$ cat config.mk
export PLATFORM = ihp-sg13g2
export DESIGN_NAME = riscv_trap_unit
export DESIGN_NICKNAME = d
export VERILOG_FILES = /design/src/rtl/riscv_pkg.sv /design/src/rtl/riscv_trap_prio.sv /design/src/rtl/riscv_trap_unit.sv
export SDC_FILE = /design/constraint.sdc
export NUM_CORES = 1
export LEC_CHECK = 0
export BUFFER_PORTS_ARGS = -buffer_cell sg13g2_buf_2
export CAP_MARGIN = 30
export CORE_MARGIN = 22
export CORE_UTILIZATION = 38
export DETAILED_ROUTE_END_ITERATION = 6
export GPL_ROUTABILITY_DRIVEN = 0
export PLACE_DENSITY = 0.74
export SYNTH_ARGS = -nofsm -noshare
export SYNTH_HDL_FRONTEND = slang
export SYNTH_SLANG_ARGS = --single-unit
$ cat constraint.sdc
create_clock -name i_riscv_trap_clk -period 1 [get_ports i_riscv_trap_clk]
set_input_delay 0.2 -clock i_riscv_trap_clk [delete_from_list [all_inputs] [get_ports i_riscv_trap_clk]]
set_output_delay 0.2 -clock i_riscv_trap_clk [all_outputs]
set_load 0.02 [all_outputs]
$ cat src/rtl/riscv_pkg.sv
// Shared RISC-V trap definitions: exception cause codes and the trap sequencer states.
package riscv_pkg;

  localparam logic [4:0] CAUSE_INST_MISALIGNED  = 5'd0;
  localparam logic [4:0] CAUSE_ILLEGAL_INST     = 5'd2;
  localparam logic [4:0] CAUSE_BREAKPOINT       = 5'd3;
  localparam logic [4:0] CAUSE_LOAD_MISALIGNED  = 5'd4;
  localparam logic [4:0] CAUSE_STORE_MISALIGNED = 5'd6;
  localparam logic [4:0] CAUSE_ECALL_M          = 5'd11;

  typedef enum logic [1:0] {
    ST_IDLE     = 2'd0,
    ST_TRAP_WR  = 2'd1,
    ST_TRAP_JMP = 2'd2,
    ST_MRET_JMP = 2'd3
  } trap_state_e;

endpackage

$ cat src/rtl/riscv_trap_prio.sv
// Combinational exception arbiter: picks one cause by fixed priority and its mtval.
// Zero latency, no flow control; the caller qualifies o_trap with instruction valid.
module riscv_trap_prio
  import riscv_pkg::*;
#(
  parameter int XLEN = 64
) (
  input  logic            i_inst_addr_misaligned,
  input  logic            i_load_addr_misaligned,
  input  logic            i_store_addr_misaligned,
  input  logic            i_illegal_inst,
  input  logic            i_ecall,
  input  logic            i_ebreak,
  input  logic [XLEN-1:0] i_pc,
  input  logic [XLEN-1:0] i_icu_result,
  output logic            o_trap,
  output logic [XLEN-1:0] o_cause,
  output logic [XLEN-1:0] o_tval
);

  logic [4:0] cause_code;

  always_comb begin
    o_trap     = i_illegal_inst | i_ebreak | i_ecall |
                 i_inst_addr_misaligned | i_load_addr_misaligned | i_store_addr_misaligned;
    cause_code = CAUSE_INST_MISALIGNED;
    o_tval     = '0;
    if (i_illegal_inst) begin
      cause_code = CAUSE_ILLEGAL_INST;
    end else if (i_ebreak) begin
      cause_code = CAUSE_BREAKPOINT;
      o_tval     = i_pc;
    end else if (i_ecall) begin
      cause_code = CAUSE_ECALL_M;
    end else if (i_inst_addr_misaligned) begin
      cause_code = CAUSE_INST_MISALIGNED;
      o_tval     = i_icu_result;
    end else if (i_load_addr_misaligned) begin
      cause_code = CAUSE_LOAD_MISALIGNED;
      o_tval     = i_icu_result;
    end else if (i_store_addr_misaligned) begin
      cause_code = CAUSE_STORE_MISALIGNED;
      o_tval     = i_icu_result;
    end
    // Synchronous exceptions only, so the interrupt bit stays clear.
    o_cause = XLEN'(cause_code);
  end

endmodule

$ cat src/rtl/riscv_trap_unit.sv
// Machine-mode trap/MRET sequencer: trap -> CSR write (N+1) -> redirect (N+2); MRET -> redirect (N+1).
// Inputs are only sampled in IDLE; stall holds the pipeline for the duration of a trap sequence.
module riscv_trap_unit
  import riscv_pkg::*;
#(
  parameter int XLEN = 64
) (
  input  logic            i_riscv_trap_clk,
  input  logic            i_riscv_trap_rst,
  input  logic            i_riscv_trap_valid,
  input  logic            i_riscv_trap_inst_addr_misaligned,
  input  logic            i_riscv_trap_load_addr_misaligned,
  input  logic            i_riscv_trap_store_addr_misaligned,
  input  logic            i_riscv_trap_illegal_inst,
  input  logic            i_riscv_trap_ecall,
  input  logic            i_riscv_trap_ebreak,
  input  logic            i_riscv_trap_mret,
  input  logic [XLEN-1:0] i_riscv_trap_pc,
  input  logic [XLEN-1:0] i_riscv_trap_icu_result,
  input  logic [XLEN-1:0] i_riscv_trap_mtvec,
  input  logic [XLEN-1:0] i_riscv_trap_mepc,
  output logic            o_riscv_trap_csr_we,
  output logic [XLEN-1:0] o_riscv_trap_mcause,
  output logic [XLEN-1:0] o_riscv_trap_mtval,
  output logic [XLEN-1:0] o_riscv_trap_mepc,
  output logic            o_riscv_trap_mret_commit,
  output logic            o_riscv_trap_flush,
  output logic            o_riscv_trap_stall,
  output logic            o_riscv_trap_redirect_valid,
  output logic [XLEN-1:0] o_riscv_trap_redirect_pc
);

  trap_state_e     state_q, state_d;
  logic [XLEN-1:0] mcause_q, mcause_d;
  logic [XLEN-1:0] mtval_q, mtval_d;
  logic [XLEN-1:0] mepc_q, mepc_d;

  logic            prio_trap;
  logic [XLEN-1:0] prio_cause;
  logic [XLEN-1:0] prio_tval;

  riscv_trap_prio #(.XLEN(XLEN)) u_prio (
    .i_inst_addr_misaligned  (i_riscv_trap_inst_addr_misaligned),
    .i_load_addr_misaligned  (i_riscv_trap_load_addr_misaligned),
    .i_store_addr_misaligned (i_riscv_trap_store_addr_misaligned),
    .i_illegal_inst          (i_riscv_trap_illegal_inst),
    .i_ecall                 (i_riscv_trap_ecall),
    .i_ebreak                (i_riscv_trap_ebreak),
    .i_pc                    (i_riscv_trap_pc),
    .i_icu_result            (i_riscv_trap_icu_result),
    .o_trap                  (prio_trap),
    .o_cause                 (prio_cause),
    .o_tval                  (prio_tval)
  );

  always_comb begin
    state_d                     = state_q;
    mcause_d                    = mcause_q;
    mtval_d                     = mtval_q;
    mepc_d                      = mepc_q;
    o_riscv_trap_csr_we         = 1'b0;
    o_riscv_trap_mret_commit    = 1'b0;
    o_riscv_trap_flush          = 1'b0;
    o_riscv_trap_stall          = 1'b0;
    o_riscv_trap_redirect_valid = 1'b0;
    o_riscv_trap_redirect_pc    = '0;
    unique case (state_q)
      ST_IDLE: begin
        // A trap outranks an MRET retiring in the same cycle.
        if (i_riscv_trap_valid && prio_trap) begin
          state_d  = ST_TRAP_WR;
          mcause_d = prio_cause;
          mtval_d  = prio_tval;
          mepc_d   = i_riscv_trap_pc;
        end else if (i_riscv_trap_valid && i_riscv_trap_mret) begin
          state_d = ST_MRET_JMP;
        end
      end
      ST_TRAP_WR: begin
        o_riscv_trap_csr_we = 1'b1;
        o_riscv_trap_flush  = 1'b1;
        o_riscv_trap_stall  = 1'b1;
        state_d             = ST_TRAP_JMP;
      end
      ST_TRAP_JMP: begin
        o_riscv_trap_redirect_valid = 1'b1;
        o_riscv_trap_redirect_pc    = i_riscv_trap_mtvec & ~XLEN'(3);
        o_riscv_trap_stall          = 1'b1;
        state_d                     = ST_IDLE;
      end
      ST_MRET_JMP: begin
        o_riscv_trap_mret_commit    = 1'b1;
        o_riscv_trap_flush          = 1'b1;
        o_riscv_trap_redirect_valid = 1'b1;
        o_riscv_trap_redirect_pc    = i_riscv_trap_mepc & ~XLEN'(1);
        state_d                     = ST_IDLE;
      end
      default: state_d = ST_IDLE;
    endcase
  end

  always_ff @(posedge i_riscv_trap_clk) begin
    if (i_riscv_trap_rst) begin
      state_q  <= ST_IDLE;
      mcause_q <= '0;
      mtval_q  <= '0;
      mepc_q   <= '0;
    end else begin
      state_q  <= state_d;
      mcause_q <= mcause_d;
      mtval_q  <= mtval_d;
      mepc_q   <= mepc_d;
    end
  end

  assign o_riscv_trap_mcause = mcause_q;
  assign o_riscv_trap_mtval  = mtval_q;
  assign o_riscv_trap_mepc   = mepc_q;

endmodule

# [Word-level counts from Yosys, hierarchy flattened]
# Cells that the tools add are included.
[word_totals] in_bits=266 regBits=135 out_inout_bits=261 elab_cells=41
[op_classes] eq_ne=4 reduce_logical=7 mux=21 bitwise_logic=5
[ops] op="2-to-1 mux 64 bit" count=6
[ops] op="one-hot mux 64 bit (2 select lines)" count=1
[ops] op="2-to-1 mux 5 bit" count=5
[ops] op="one-hot mux 2 bit (3 select lines)" count=1
[ops] op="OR reduction 2 bit" count=3
[ops] op="2-to-1 mux 1 bit" count=5
[ops] op="OR 1 bit" count=5
[ops] op="equality test 2 bit, second input constant" count=2
[ops] op="2-to-1 mux 2 bit" count=2
[ops] op="2-to-1 mux 3 bit" count=1
[ops] op="inequality test 3 bit, second input constant" count=1
[ops] op="equality test 2 x 1 -> 1 bit, second input constant" count=1
[ops] op="logical AND 1 bit" count=2
[ops] op="zero test 2 bit" count=1
[ops] op="AND reduction 2 bit" count=1

# [Depth between registers and ports, before layout]
# Gate-level depths: netlist of the first run.
[logic_depth] word_depth=8 ltp_mapped=8 ltp_nobuf=4

# [Modules after synthesis]
# A second synthesis of the first run with hierarchy kept.
[unflattened] cells_unflattened=1206 area_unflattened_um2=21558.7
[modules_own_cells] mod="riscv_trap_unit" cells_each=989 area_each_um2=19223.6 seq_area_each_um2=9503.8 instances=1
[modules_own_cells] mod="riscv_trap_prio" cells_each=217 area_each_um2=2335.1 seq_area_each_um2=0.0 instances=1

# [Worst setup path after synthesis of the first run]
# Ideal clock, no wire load.
[synth_path] path_type="register to output" from="register state_q[0]" to="output o_riscv_trap_redirect_pc[1]" path_buffers=3 slack_ns=-0.228 required_ns=0.800 arrival_time_ns=1.028 path_stages_with_launch=6 path_cell_list="dfrbpq_1 buf_1 buf_2 buf_1 and2_1 and2_1"
[synth_between] elab_chain_cells=2 elab_cells_between_ends=3 cone_classes="eq/ne (2); mux (1)"
[synth_rtl] element="start, declared" line="riscv_trap_unit.sv:33" text="trap_state_e state_q, state_d;"
[synth_rtl] element="start signal, assigned" line="riscv_trap_unit.sv:109" text="state_q <= state_d;"
[synth_rtl] element="equality test 2 bit" line="riscv_trap_unit.sv:67" text="unique case (state_q)"
[synth_rtl] element="one-hot mux 64 bit (2 select lines) *" line="riscv_trap_unit.sv:67"
[synth_rtl] element="end, declared" line="riscv_trap_unit.sv:30" text="output logic [XLEN-1:0] o_riscv_trap_redirect_pc"
# Mark *: on every way between the ends. The rest lies on a longest branch, timed or not.

# [Final worst setup path of the first run]
[layout_path] from="register state_q[0]" to="output o_riscv_trap_redirect_pc[19]"
# The elaborated chain is that of the path after synthesis.

==> results of run 1 <==
## cell type report
type                       instances  share of cell area, %
inverter                           1                 0.0224
clock inverter                     6                  0.134
sequential                       134                   27.0
timing repair buffer             679                   37.2
multi-input combinational        547                   23.6
tie                              195                   5.81
clock buffer                      50                   6.21
## power breakdown
group / internal, µW / total [µW] / switching, µW
combinational: 1420 / 2720 / 1300
clock: 4770 / 6830 / 2060
sequential: 7580 / 7680 / 96.6
## worst max path at each step
stage	start	to	slack [ps]	cells past startpoint
after floorplan	state_q[0]$_SDFFE_PP0P_	o_riscv_trap_mtval[10]$_SDFFE_PP0P_	-50	8
after global placement	i_riscv_trap_ebreak	o_riscv_trap_mtval[62]$_SDFFE_PP0P_	-280	8
after detailed placement	i_riscv_trap_ebreak	o_riscv_trap_mtval[16]$_SDFFE_PP0P_	-390	9
after CTS	state_q[0]$_SDFFE_PP0P_	o_riscv_trap_redirect_pc[30]	-380	6
after global routing	state_q[0]$_SDFFE_PP0P_	o_riscv_trap_redirect_pc[19]	-470	5
final	state_q[0]$_SDFFE_PP0P_	o_riscv_trap_redirect_pc[19]	-400	5
## per-stage QoR
stage          hold slack, ps  cell area [µm²]  TNS (ps)  instances  worst slack [ps]
6_report                 29.3            24300    -45150       1612              -400
5_1_grt                  13.2            24300    -58470       1612              -472
4_1_cts                  1.37            22800    -35370       1584              -377
3_5_place_dp              277            20100    -30650       1516              -385
3_3_place_gp              278            20100    -28060       1515              -282
2_1_floorplan             309            15200     -3450       1029             -54.8
## logic make-up after synthesis
kind of cell | after synthesis
and+or+nand+nor | 155
DFF | 134
buffers and inverters | 153
other | 2
xor gates and xnor gates | 1
muxes | 62
AOI/OAI and AO/OA | 329
## timing repair
action                                  4_1_cts  5_1_grt
endpoints found under the setup margin      167      199
gates resized for setup                      91       94
pin swaps                                    52      143
setup buffers                                 6       16
hold buffers                                  6       15
endpoints found under the hold margin         6       15
## routing by layer
layer   wire length (µm)  up-vias
Metal4              2310        2
Metal2             29200     4391
Metal1                 -     4412
Metal3             24400      319
Metal5                 4        -
## synthesized netlist by cell type
master | count | area (µm²)
nand3_1 | 65 | 590
buf_2 | 26 | 236
tielo | 1 | 7.26
buf_8 | 11 | 259
xor2_1 | 1 | 14.5
nor3_1 | 8 | 72.6
nor2_2 | 1 | 10.9
tiehi | 1 | 7.26
nor2_1 | 5 | 36.3
and2_1 | 68 | 617
or4_1 | 1 | 14.5
or3_1 | 1 | 12.7
mux2_1 | 62 | 1120
a21oi_1 | 70 | 635
nor4_2 | 1 | 21.8
dfrbpq_1 | 134 | 6560
nand2b_1 | 1 | 9.07
inv_1 | 1 | 5.44
a22oi_1 | 64 | 694
buf_1 | 111 | 806
o21ai_1 | 195 | 1770
nor2b_1 | 2 | 18.1
nand2_1 | 2 | 14.5
buf_4 | 4 | 58.1
## layout by cell type (no fill, tap or decap), types with 4 or more instances in the layout
master	n
inv_1	7
a22oi_1	64
buf_2	442
mux2_1	62
buf_4	16
nor3_2	4
dlygate4sd3_1	21
nor3_1	4
o21ai_1	195
nor2_1	4
nand3_1	65
buf_8	118
and2_2	15
a21oi_1	66
dfrbpq_1	132
buf_16	59
and2_1	53
tiehi	134
tielo	61
buf_1	73
a21oi_2	4
## state kept, by name (all words and copies together), names as in the netlist
name                 cells
o_riscv_trap_mcause      4
o_riscv_trap_mtval      64
o_riscv_trap_mepc       64
state_q                  2
## worst min-delay path, stage by stage
cell     delay [ps]
buf_2            70
nand3_1          50
a21oi_1          50
==> flow_metrics.env, run 1 <==
export IMPL_status="finished with violations"
export IMPL_violations="max-fanout violations, negative setup slack"
export IMPL_post_route_period_util_pct=140
export IMPL_max_stage_delay_ps=200
export IMPL_hold_viol=0
export IMPL_r2r_start="state_q[0]$_SDFFE_PP0P_"
export IMPL_antenna_found_initial=0
export IMPL_ir_drop_mv=14.2
export IMPL_period_needed_ps=1400
export IMPL_synth_mux_area_share_pct=8.27
export IMPL_detail_route_antenna_nets=0
export IMPL_setup_viol=201
export IMPL_rows=49
export IMPL_vias_per_cell=5.66
export IMPL_die_area_um2=54400
export IMPL_arrival_ps=1200
export IMPL_first_global_vias=8797
export IMPL_busiest_layer="Metal2"
export IMPL_rsz0062_at_grt="yes"
export IMPL_fmax_mhz=714
export IMPL_p_leak_uw=0.946
export IMPL_grt_use_metal4_pct=0.323
export IMPL_reg2reg_to="o_riscv_trap_mepc[36]$_SDFFE_PP0P_"
export IMPL_syn2layout_area_growth_pct=78.9
export IMPL_hpwl_mm=42.7
export IMPL_drv_slew=0
export IMPL_metal2_usage_pct=30.1
export IMPL_hold_path_class="input port to flip-flop"
export IMPL_hold_path_startpoint="i_riscv_trap_pc[26]"
export IMPL_cts_buffer_depth=3
export IMPL_rrSetupSlack_ps=-250
export IMPL_cts_root_buf="buf_8"
export IMPL_die_h_um=233
export IMPL_diodes=0
export IMPL_cp_end_kind="primary output"
export IMPL_syn_inst=836
export IMPL_drt_iter0_drc=675
export IMPL_drv_fanout=1
export IMPL_avgRoutedWirePerCell_um=34.7
export IMPL_grt_pass1_wl_mm=72.3
export IMPL_syn_area_per_cell_um2=16.3
export IMPL_clk_latency_ps=380
export IMPL_crit_fanout=8
export IMPL_required_ps=800
export IMPL_ios=527
export IMPL_drive_gt1_share_pct=41.2
export IMPL_critPathSlowestCell="dfrbpq_2"
export IMPL_worstSetupPathType="flip-flop to primary output"
export IMPL_syn_area_um2=13600
export IMPL_grt_overflow=0
export IMPL_port_buffers=462
export IMPL_die_w_um=233
export IMPL_yosysWarningCount=1
export IMPL_maxCapViolCount=0
export IMPL_start_util_pct=38.9
export IMPL_synth_seq_cells=134
export IMPL_synth_compound_area_share_pct=22.8
export IMPL_slew_headroom_pct=92.2
export IMPL_synth_xor_area_share_pct=0.107
export IMPL_cts_tree="built"
export IMPL_drc=0
export IMPL_synth_simple_area_share_pct=10.4
export IMPL_fin_skew_ps=13.6
export IMPL_hold_depth=3
export IMPL_fin_util_pct=69.7
export IMPL_nNetsFinal=1873
export IMPL_cellPowerDensity_nw_per_um2=708
export IMPL_track_usage_pct=12.1
export IMPL_path_buf_inv=3
export IMPL_taps=0
export IMPL_yosysSeqAreaShare_pct=48.3
export IMPL_drt_first_pass_iters=4
export IMPL_clk_pin_slew_ps=30
export IMPL_rr_worst_depth=11
export IMPL_start_kind="flip-flop"
export IMPL_synth_comb_area_leader="compound AO/OA/AOI/OAI gates"
export IMPL_fin_ws_ps=-400
export IMPL_numClockSinks=134
export IMPL_multi_input_area_um2=5740
export IMPL_use_metal3_pct=19.3
export IMPL_n_fill_cell=1540
export IMPL_synth_cell_types=24
export IMPL_worst_pin_slew_ps=196
export IMPL_drt_total_wl_mm=55.9
export IMPL_h_tree_depth=5
export IMPL_path_cells="buf_16 > buf_4 > mux2_1 > and2_1 > buf_2"
export IMPL_core_um2=34900
export IMPL_total_power_uw=17200
export IMPL_num_vias=9124
export IMPL_grt_max_degree=17
export IMPL_worstHoldEndpoint="o_riscv_trap_mepc[26]$_SDFFE_PP0P_"
export IMPL_seqCellArea_um2=6570
export IMPL_cts_made_buffers=49
export IMPL_cp_top_family="buffers and inverters"
Note: power is estimated with default switching activity, not from simulation.
==> run 2, diff against run 1 <==
--- a/config.mk
+++ b/config.mk
@@ -9,9 +9,11 @@
 export CAP_MARGIN = 30
 export CORE_MARGIN = 22
 export CORE_UTILIZATION = 38
+export CTS_CLUSTER_DIAMETER = 50
 export DETAILED_ROUTE_END_ITERATION = 6
 export GPL_ROUTABILITY_DRIVEN = 0
-export PLACE_DENSITY = 0.74
+export GPL_TIMING_DRIVEN = 0
+export PLACE_DENSITY_LB_ADDON = 0.25
 export SYNTH_ARGS = -nofsm -noshare
 export SYNTH_HDL_FRONTEND = slang
 export SYNTH_SLANG_ARGS = --single-unit
==> flow_metrics.env, run 2 (synthesis results as in run 1) <==
export IMPL_die_h_um=233
export IMPL_drv_fanout=1
export IMPL_grt_pass1_wl_mm=81.4
export IMPL_diodes=0
export IMPL_n_fill_cell=1425
export IMPL_final_common_cell="buf_2"
export IMPL_first_global_vias=9286
export IMPL_arrival_ps=1260
export IMPL_total_power_uw=17600
export IMPL_p_leak_uw=0.881
export IMPL_start_kind="flip-flop"
export IMPL_violations="max-fanout violations, negative setup slack"
export IMPL_rr_worst_depth=10
export IMPL_num_vias=9883
export IMPL_cts_buffer_depth=3
export IMPL_hold_path_class="input port to flip-flop"
export IMPL_drt_iter0_drc=786
export IMPL_drt_first_pass_iters=5
export IMPL_rsz0062_at_grt="yes"
export IMPL_period_needed_ps=1460
export IMPL_worstHoldEndpoint="o_riscv_trap_mepc[28]$_SDFFE_PP0P_"
export IMPL_hold_path_startpoint="i_riscv_trap_pc[28]"
export IMPL_core_um2=34900
export IMPL_taps=0
export IMPL_metal3_length_mm=26.0
export IMPL_fin_skew_ps=6.97
export IMPL_cts_tree="built"
export IMPL_final_cells=1701
export IMPL_clk_pin_slew_ps=20
export IMPL_detail_route_antenna_nets=0
export IMPL_setup_viol=200
export IMPL_crit_fanout=8
export IMPL_vias_per_cell=5.81
export IMPL_clk_latency_ps=370
export IMPL_track_usage_pct=13.8
export IMPL_cts_made_buffers=49
export IMPL_hold_depth=3
export IMPL_worst_pin_slew_ps=245
export IMPL_r2r_start="state_q[0]$_SDFFE_PP0P_"
export IMPL_wl_metal4_mm=4.66
export IMPL_die_w_um=233
export IMPL_fin_ws_ps=-463
export IMPL_placed_area_um2=20000
export IMPL_die_area_um2=54400
export IMPL_drive_gt1_share_pct=40.7
export IMPL_layout_common_cells="432 x buf_2, 195 x o21ai_1, 152 x buf_1"
export IMPL_syn2layout_area_growth_pct=91.9
export IMPL_slew_headroom_pct=90.2
export IMPL_wl_metal2_mm=32.3
export IMPL_drv_slew=0
export IMPL_drt_total_wl_mm=63.1
export IMPL_ir_drop_mv=8.80
export IMPL_antenna_found_initial=0
export IMPL_grt_max_degree=17
export IMPL_grt_overflow=0
export IMPL_maxCapViolCount=0
export IMPL_cts_root_buf="buf_8"
export IMPL_h_tree_depth=5
export IMPL_hold_viol=0
export IMPL_required_ps=800
export IMPL_ios=527
export IMPL_rrSetupSlack_ps=-420
export IMPL_fmax_mhz=684
export IMPL_port_buffers=460
export IMPL_fin_area_um2=26100
export IMPL_worstSetupPathType="flip-flop to primary output"
export IMPL_hpwl_mm=46.5
export IMPL_rows=49
export IMPL_start_util_pct=38.9
export IMPL_cp_end_kind="primary output"
export IMPL_timing_hold_ws_ps=23.8
export IMPL_drc=0
export IMPL_placed_cells=1574
export IMPL_status="finished with violations"
export IMPL_cellPowerDensity_nw_per_um2=675
export IMPL_post_route_period_util_pct=146
export IMPL_reg2reg_to="o_riscv_trap_mtval[5]$_SDFFE_PP0P_"
export IMPL_nNetsFinal=1962
export IMPL_numClockSinks=134
export IMPL_avgRoutedWirePerCell_um=37.1
## run 2: through the flow
stage	setup slack, ps	util (%)	TNS [ps]
floorplan	-54.8	-	-3450
global placement	-302	55.4	-35390
detailed placement	-868	57.2	-106830
CTS	-424	71.0	-59140
global route	-524	74.7	-76850
finish	-463	74.7	-61180
## run 2: cell type report
type	instances	area (µm²)	area share [%]
Buffer	138	1940	7.43
Clock buffer	50	1510	5.79
Clock inverter	6	32.7	0.125
Inverter	1	5.44	0.0209
Multi-Input combinational cell	547	5750	22.0
Sequential cell	134	6570	25.2
Tie cell	195	1420	5.42
Timing Repair Buffer	630	8880	34.0
## run 2: worst max path at each step
stage | from | end | slack (ps) | cells after the start
floorplan | state_q[0]$_SDFFE_PP0P_ | o_riscv_trap_mtval[10]$_SDFFE_PP0P_ | -50 | 8
global placement | i_riscv_trap_rst | o_riscv_trap_mtval[55]$_SDFFE_PP0P_ | -300 | 6
detailed placement | i_riscv_trap_illegal_inst | o_riscv_trap_mtval[57]$_SDFFE_PP0P_ | -870 | 10
CTS | state_q[0]$_SDFFE_PP0P_ | o_riscv_trap_redirect_pc[34] | -420 | 7
global route | state_q[0]$_SDFFE_PP0P_ | o_riscv_trap_redirect_pc[5] | -520 | 6
finish | state_q[0]$_SDFFE_PP0P_ | o_riscv_trap_redirect_pc[32] | -460 | 7
## run 2: what timing repair did
item	CTS	global route
hold buffers	2	4
gates resized for setup	287	132
setup buffers	51	35
endpoints found under the setup margin	199	202
pin swaps	163	130
hold endpoints to repair	2	4
## run 2: per-layer routing
layer / vias to the layer above / track usage (%) / part of all wire [%]
Metal2: 4709 / 35.2 / 51
Metal3: 564 / 20.8 / 41
Metal5: - / 0 / 0.16
Metal4: 14 / 0.799 / 7.4
Metal1: 4596 / - / -
## run 2: worst max-delay path, stage by stage (launching register included)
cell,delay [ps]
dfrbpq_2,210
buf_8,90
buf_16,80
buf_16,70
buf_16,70
mux2_1,170
and2_2,120
buf_8,80
## run 2: report_power, final
group | switching, µW | total, µW | internal, µW
logic | 1410 | 3140 | 1730
registers | 90.6 | 7670 | 7580
clock network | 2050 | 6810 | 4760
total | 3540 | 17600 | 14100
==> run 3, diff against run 2 <==
--- a/config.mk
+++ b/config.mk
@@ -8,7 +8,7 @@
 export BUFFER_PORTS_ARGS = -buffer_cell sg13g2_buf_2
 export CAP_MARGIN = 30
 export CORE_MARGIN = 22
-export CORE_UTILIZATION = 38
+export CORE_UTILIZATION = 49
 export CTS_CLUSTER_DIAMETER = 50
 export DETAILED_ROUTE_END_ITERATION = 6
 export GPL_ROUTABILITY_DRIVEN = 0
==> constraint.sdc (replaced) <==
create_clock -name i_riscv_trap_clk -period 1.7 [get_ports i_riscv_trap_clk]
set_input_delay 0.34 -clock i_riscv_trap_clk [delete_from_list [all_inputs] [get_ports i_riscv_trap_clk]]
set_output_delay 0.34 -clock i_riscv_trap_clk [all_outputs]
set_load 0.02 [all_outputs]
==> flow_metrics.env, run 3 (synthesis results as in run 1) <==
export IMPL_hpwl_mm=45.8
export IMPL_avgRoutedWirePerCell_um=33.0
export IMPL_post_route_period_util_pct=96.2
export IMPL_cts_buffer_depth=3
export IMPL_die_h_um=211
export IMPL_grt_overflow=0
export IMPL_num_vias=9202
export IMPL_wl_metal4_mm=3.19
export IMPL_cts_root_buf="buf_8"
export IMPL_antenna_found_initial=0
export IMPL_violations="max-fanout violations"
export IMPL_cts_made_buffers=49
export IMPL_cts_tree="built"
export IMPL_detail_route_antenna_nets=0
export IMPL_period_needed_ps=1640
export IMPL_die_area_um2=44400
export IMPL_max_stage_delay_ps=200
export IMPL_first_global_vias=8932
export IMPL_drt_first_pass_iters=5
export IMPL_hold_path_class="input port to flip-flop"
export IMPL_port_buffers=460
export IMPL_layout_common_cells="491 x buf_2, 195 x o21ai_1, 179 x buf_1"
export IMPL_fmax_mhz=611
export IMPL_ios=527
export IMPL_critPathSlowestCell="dfrbpq_2"
export IMPL_worst_pin_slew_ps=285
export IMPL_cellPowerDensity_nw_per_um2=452
export IMPL_drive_gt1_share_pct=35.0
export IMPL_drt_total_wl_mm=53.7
export IMPL_maxCapViolCount=0
export IMPL_rows=43
export IMPL_slew_headroom_pct=88.7
export IMPL_fin_skew_ps=6.40
export IMPL_final_common_cell="buf_2"
export IMPL_arrival_ps=1300
export IMPL_setup_viol=0
export IMPL_p_leak_uw=0.526
export IMPL_path_cells="buf_2 > buf_8 > buf_2 > buf_8 > mux2_1 > and2_1 > buf_2"
export IMPL_nNetsFinal=1890
export IMPL_placed_area_um2=19800
export IMPL_drv_fanout=1
export IMPL_drt_iter0_drc=560
export IMPL_fin_ws_ps=63.9
export IMPL_numClockSinks=134
export IMPL_taps=0
export IMPL_clk_pin_slew_ps=20
export IMPL_worstSetupPathType="flip-flop to primary output"
export IMPL_core_um2=27000
export IMPL_path_buf_inv=5
export IMPL_ir_drop_mv=12.4
export IMPL_h_tree_depth=5
export IMPL_drc=0
export IMPL_start_kind="flip-flop"
export IMPL_grt_max_degree=17
export IMPL_cpMostUsedCell="buf_2"
export IMPL_vias_per_cell=5.65
export IMPL_preCtsSetupSlack_ps=-277
export IMPL_top_layer="Metal5"
export IMPL_hold_viol=0
export IMPL_setup_tns_final_ps=0
export IMPL_n_fill_cell=1130
export IMPL_cp_end_kind="primary output"
export IMPL_track_usage_pct=15.4
export IMPL_start_util_pct=50.4
export IMPL_wl_metal2_mm=26.6
export IMPL_syn2layout_area_growth_pct=57.8
export IMPL_metal3_length_mm=23.9
export IMPL_fin_area_um2=21500
export IMPL_grt_pass1_wl_mm=74.3
export IMPL_postCtsHoldBufs=0
export IMPL_diodes=0
export IMPL_crit_fanout=8
export IMPL_die_w_um=211
export IMPL_cp_top_family="buffers and inverters"
export IMPL_required_ps=1360
export IMPL_drv_slew=0
export IMPL_clk_latency_ps=370
export IMPL_status="finished with violations"
## run 3: cell count changes in the layout (fill, tap and decap cells not counted), moves of 3 or more
cell / change
a21oi_2: -5
buf_4: +5
and2_2: -18
buf_1: +27
and2_1: +18
buf_16: -70
a21oi_1: +5
buf_8: -88
buf_2: +59
nor3_2: -3
dlygate4sd3_1: -6
nor3_1: +3
## run 3: timing repair
| action | CTS | global route |
|---|---|---|
| gates cloned | 0 | 0 |
| resized for setup | 25 | 9 |
| setup buffers | 1 | 0 |
| endpoints found under the setup margin | 90 | 60 |
## run 3: worst register-to-register path, delay by kind of cell, from the launching register on
kind / cells / stage delay [ps]
simple gates: 3 / 360
buf+inv: 5 / 690
flops: 1 / 200
compound gates: 1 / 150
## run 3: per-stage QoR
stage	cells	hold slack [ps]	power, µW	util [%]
2_1_floorplan	1029	325	5140	-
3_3_place_gp	1489	274	5630	71.0
3_5_place_dp	1574	283	5700	73.3
4_1_cts	1629	131	9660	79.4
5_1_grt	1628	130	9960	79.5
6_report	1628	155	9700	79.5
## run 3: report_power, final
part           internal [µW]  switching, µW  total, µW
Sequential              4460           50.7       4510
Clock                   2800           1180       3980
Combinational            526            687       1210
Total                   7780           1920       9700
## run 3: metal layers
metal,vias up,track usage [%]
Metal1,4445,-
Metal5,-,0
Metal4,4,1.62
Metal2,4326,37.5
Metal3,427,24.3
## run 3: final cells by class
class                           instances  area, µm²  area share [%]
Sequential cell                       134       6570            30.6
Multi-Input combinational cell        547       5660            26.4
Timing Repair Buffer                  546       4920            22.9
Clock buffer                           49       1500            7.01
Tie cell                              195       1420            6.60
Buffer                                150       1350            6.31
Clock inverter                          6       32.7           0.152
Inverter                                1       5.44          0.0254
## run 3: final timing paths
check	depth (start not counted)	slack (ps)	from	endpoint
setup reg to reg	9	170	state_q[1]$_SDFFE_PP0P_	o_riscv_trap_mtval[33]$_SDFFE_PP0P_
hold / removal	3	160	i_riscv_trap_pc[38]	o_riscv_trap_mepc[38]$_SDFFE_PP0P_
hold reg to reg	2	290	o_riscv_trap_mtval[54]$_SDFFE_PP0P_	o_riscv_trap_mtval[54]$_SDFFE_PP0P_
setup / recovery	7	60	state_q[0]$_SDFFE_PP0P_	o_riscv_trap_redirect_pc[35]
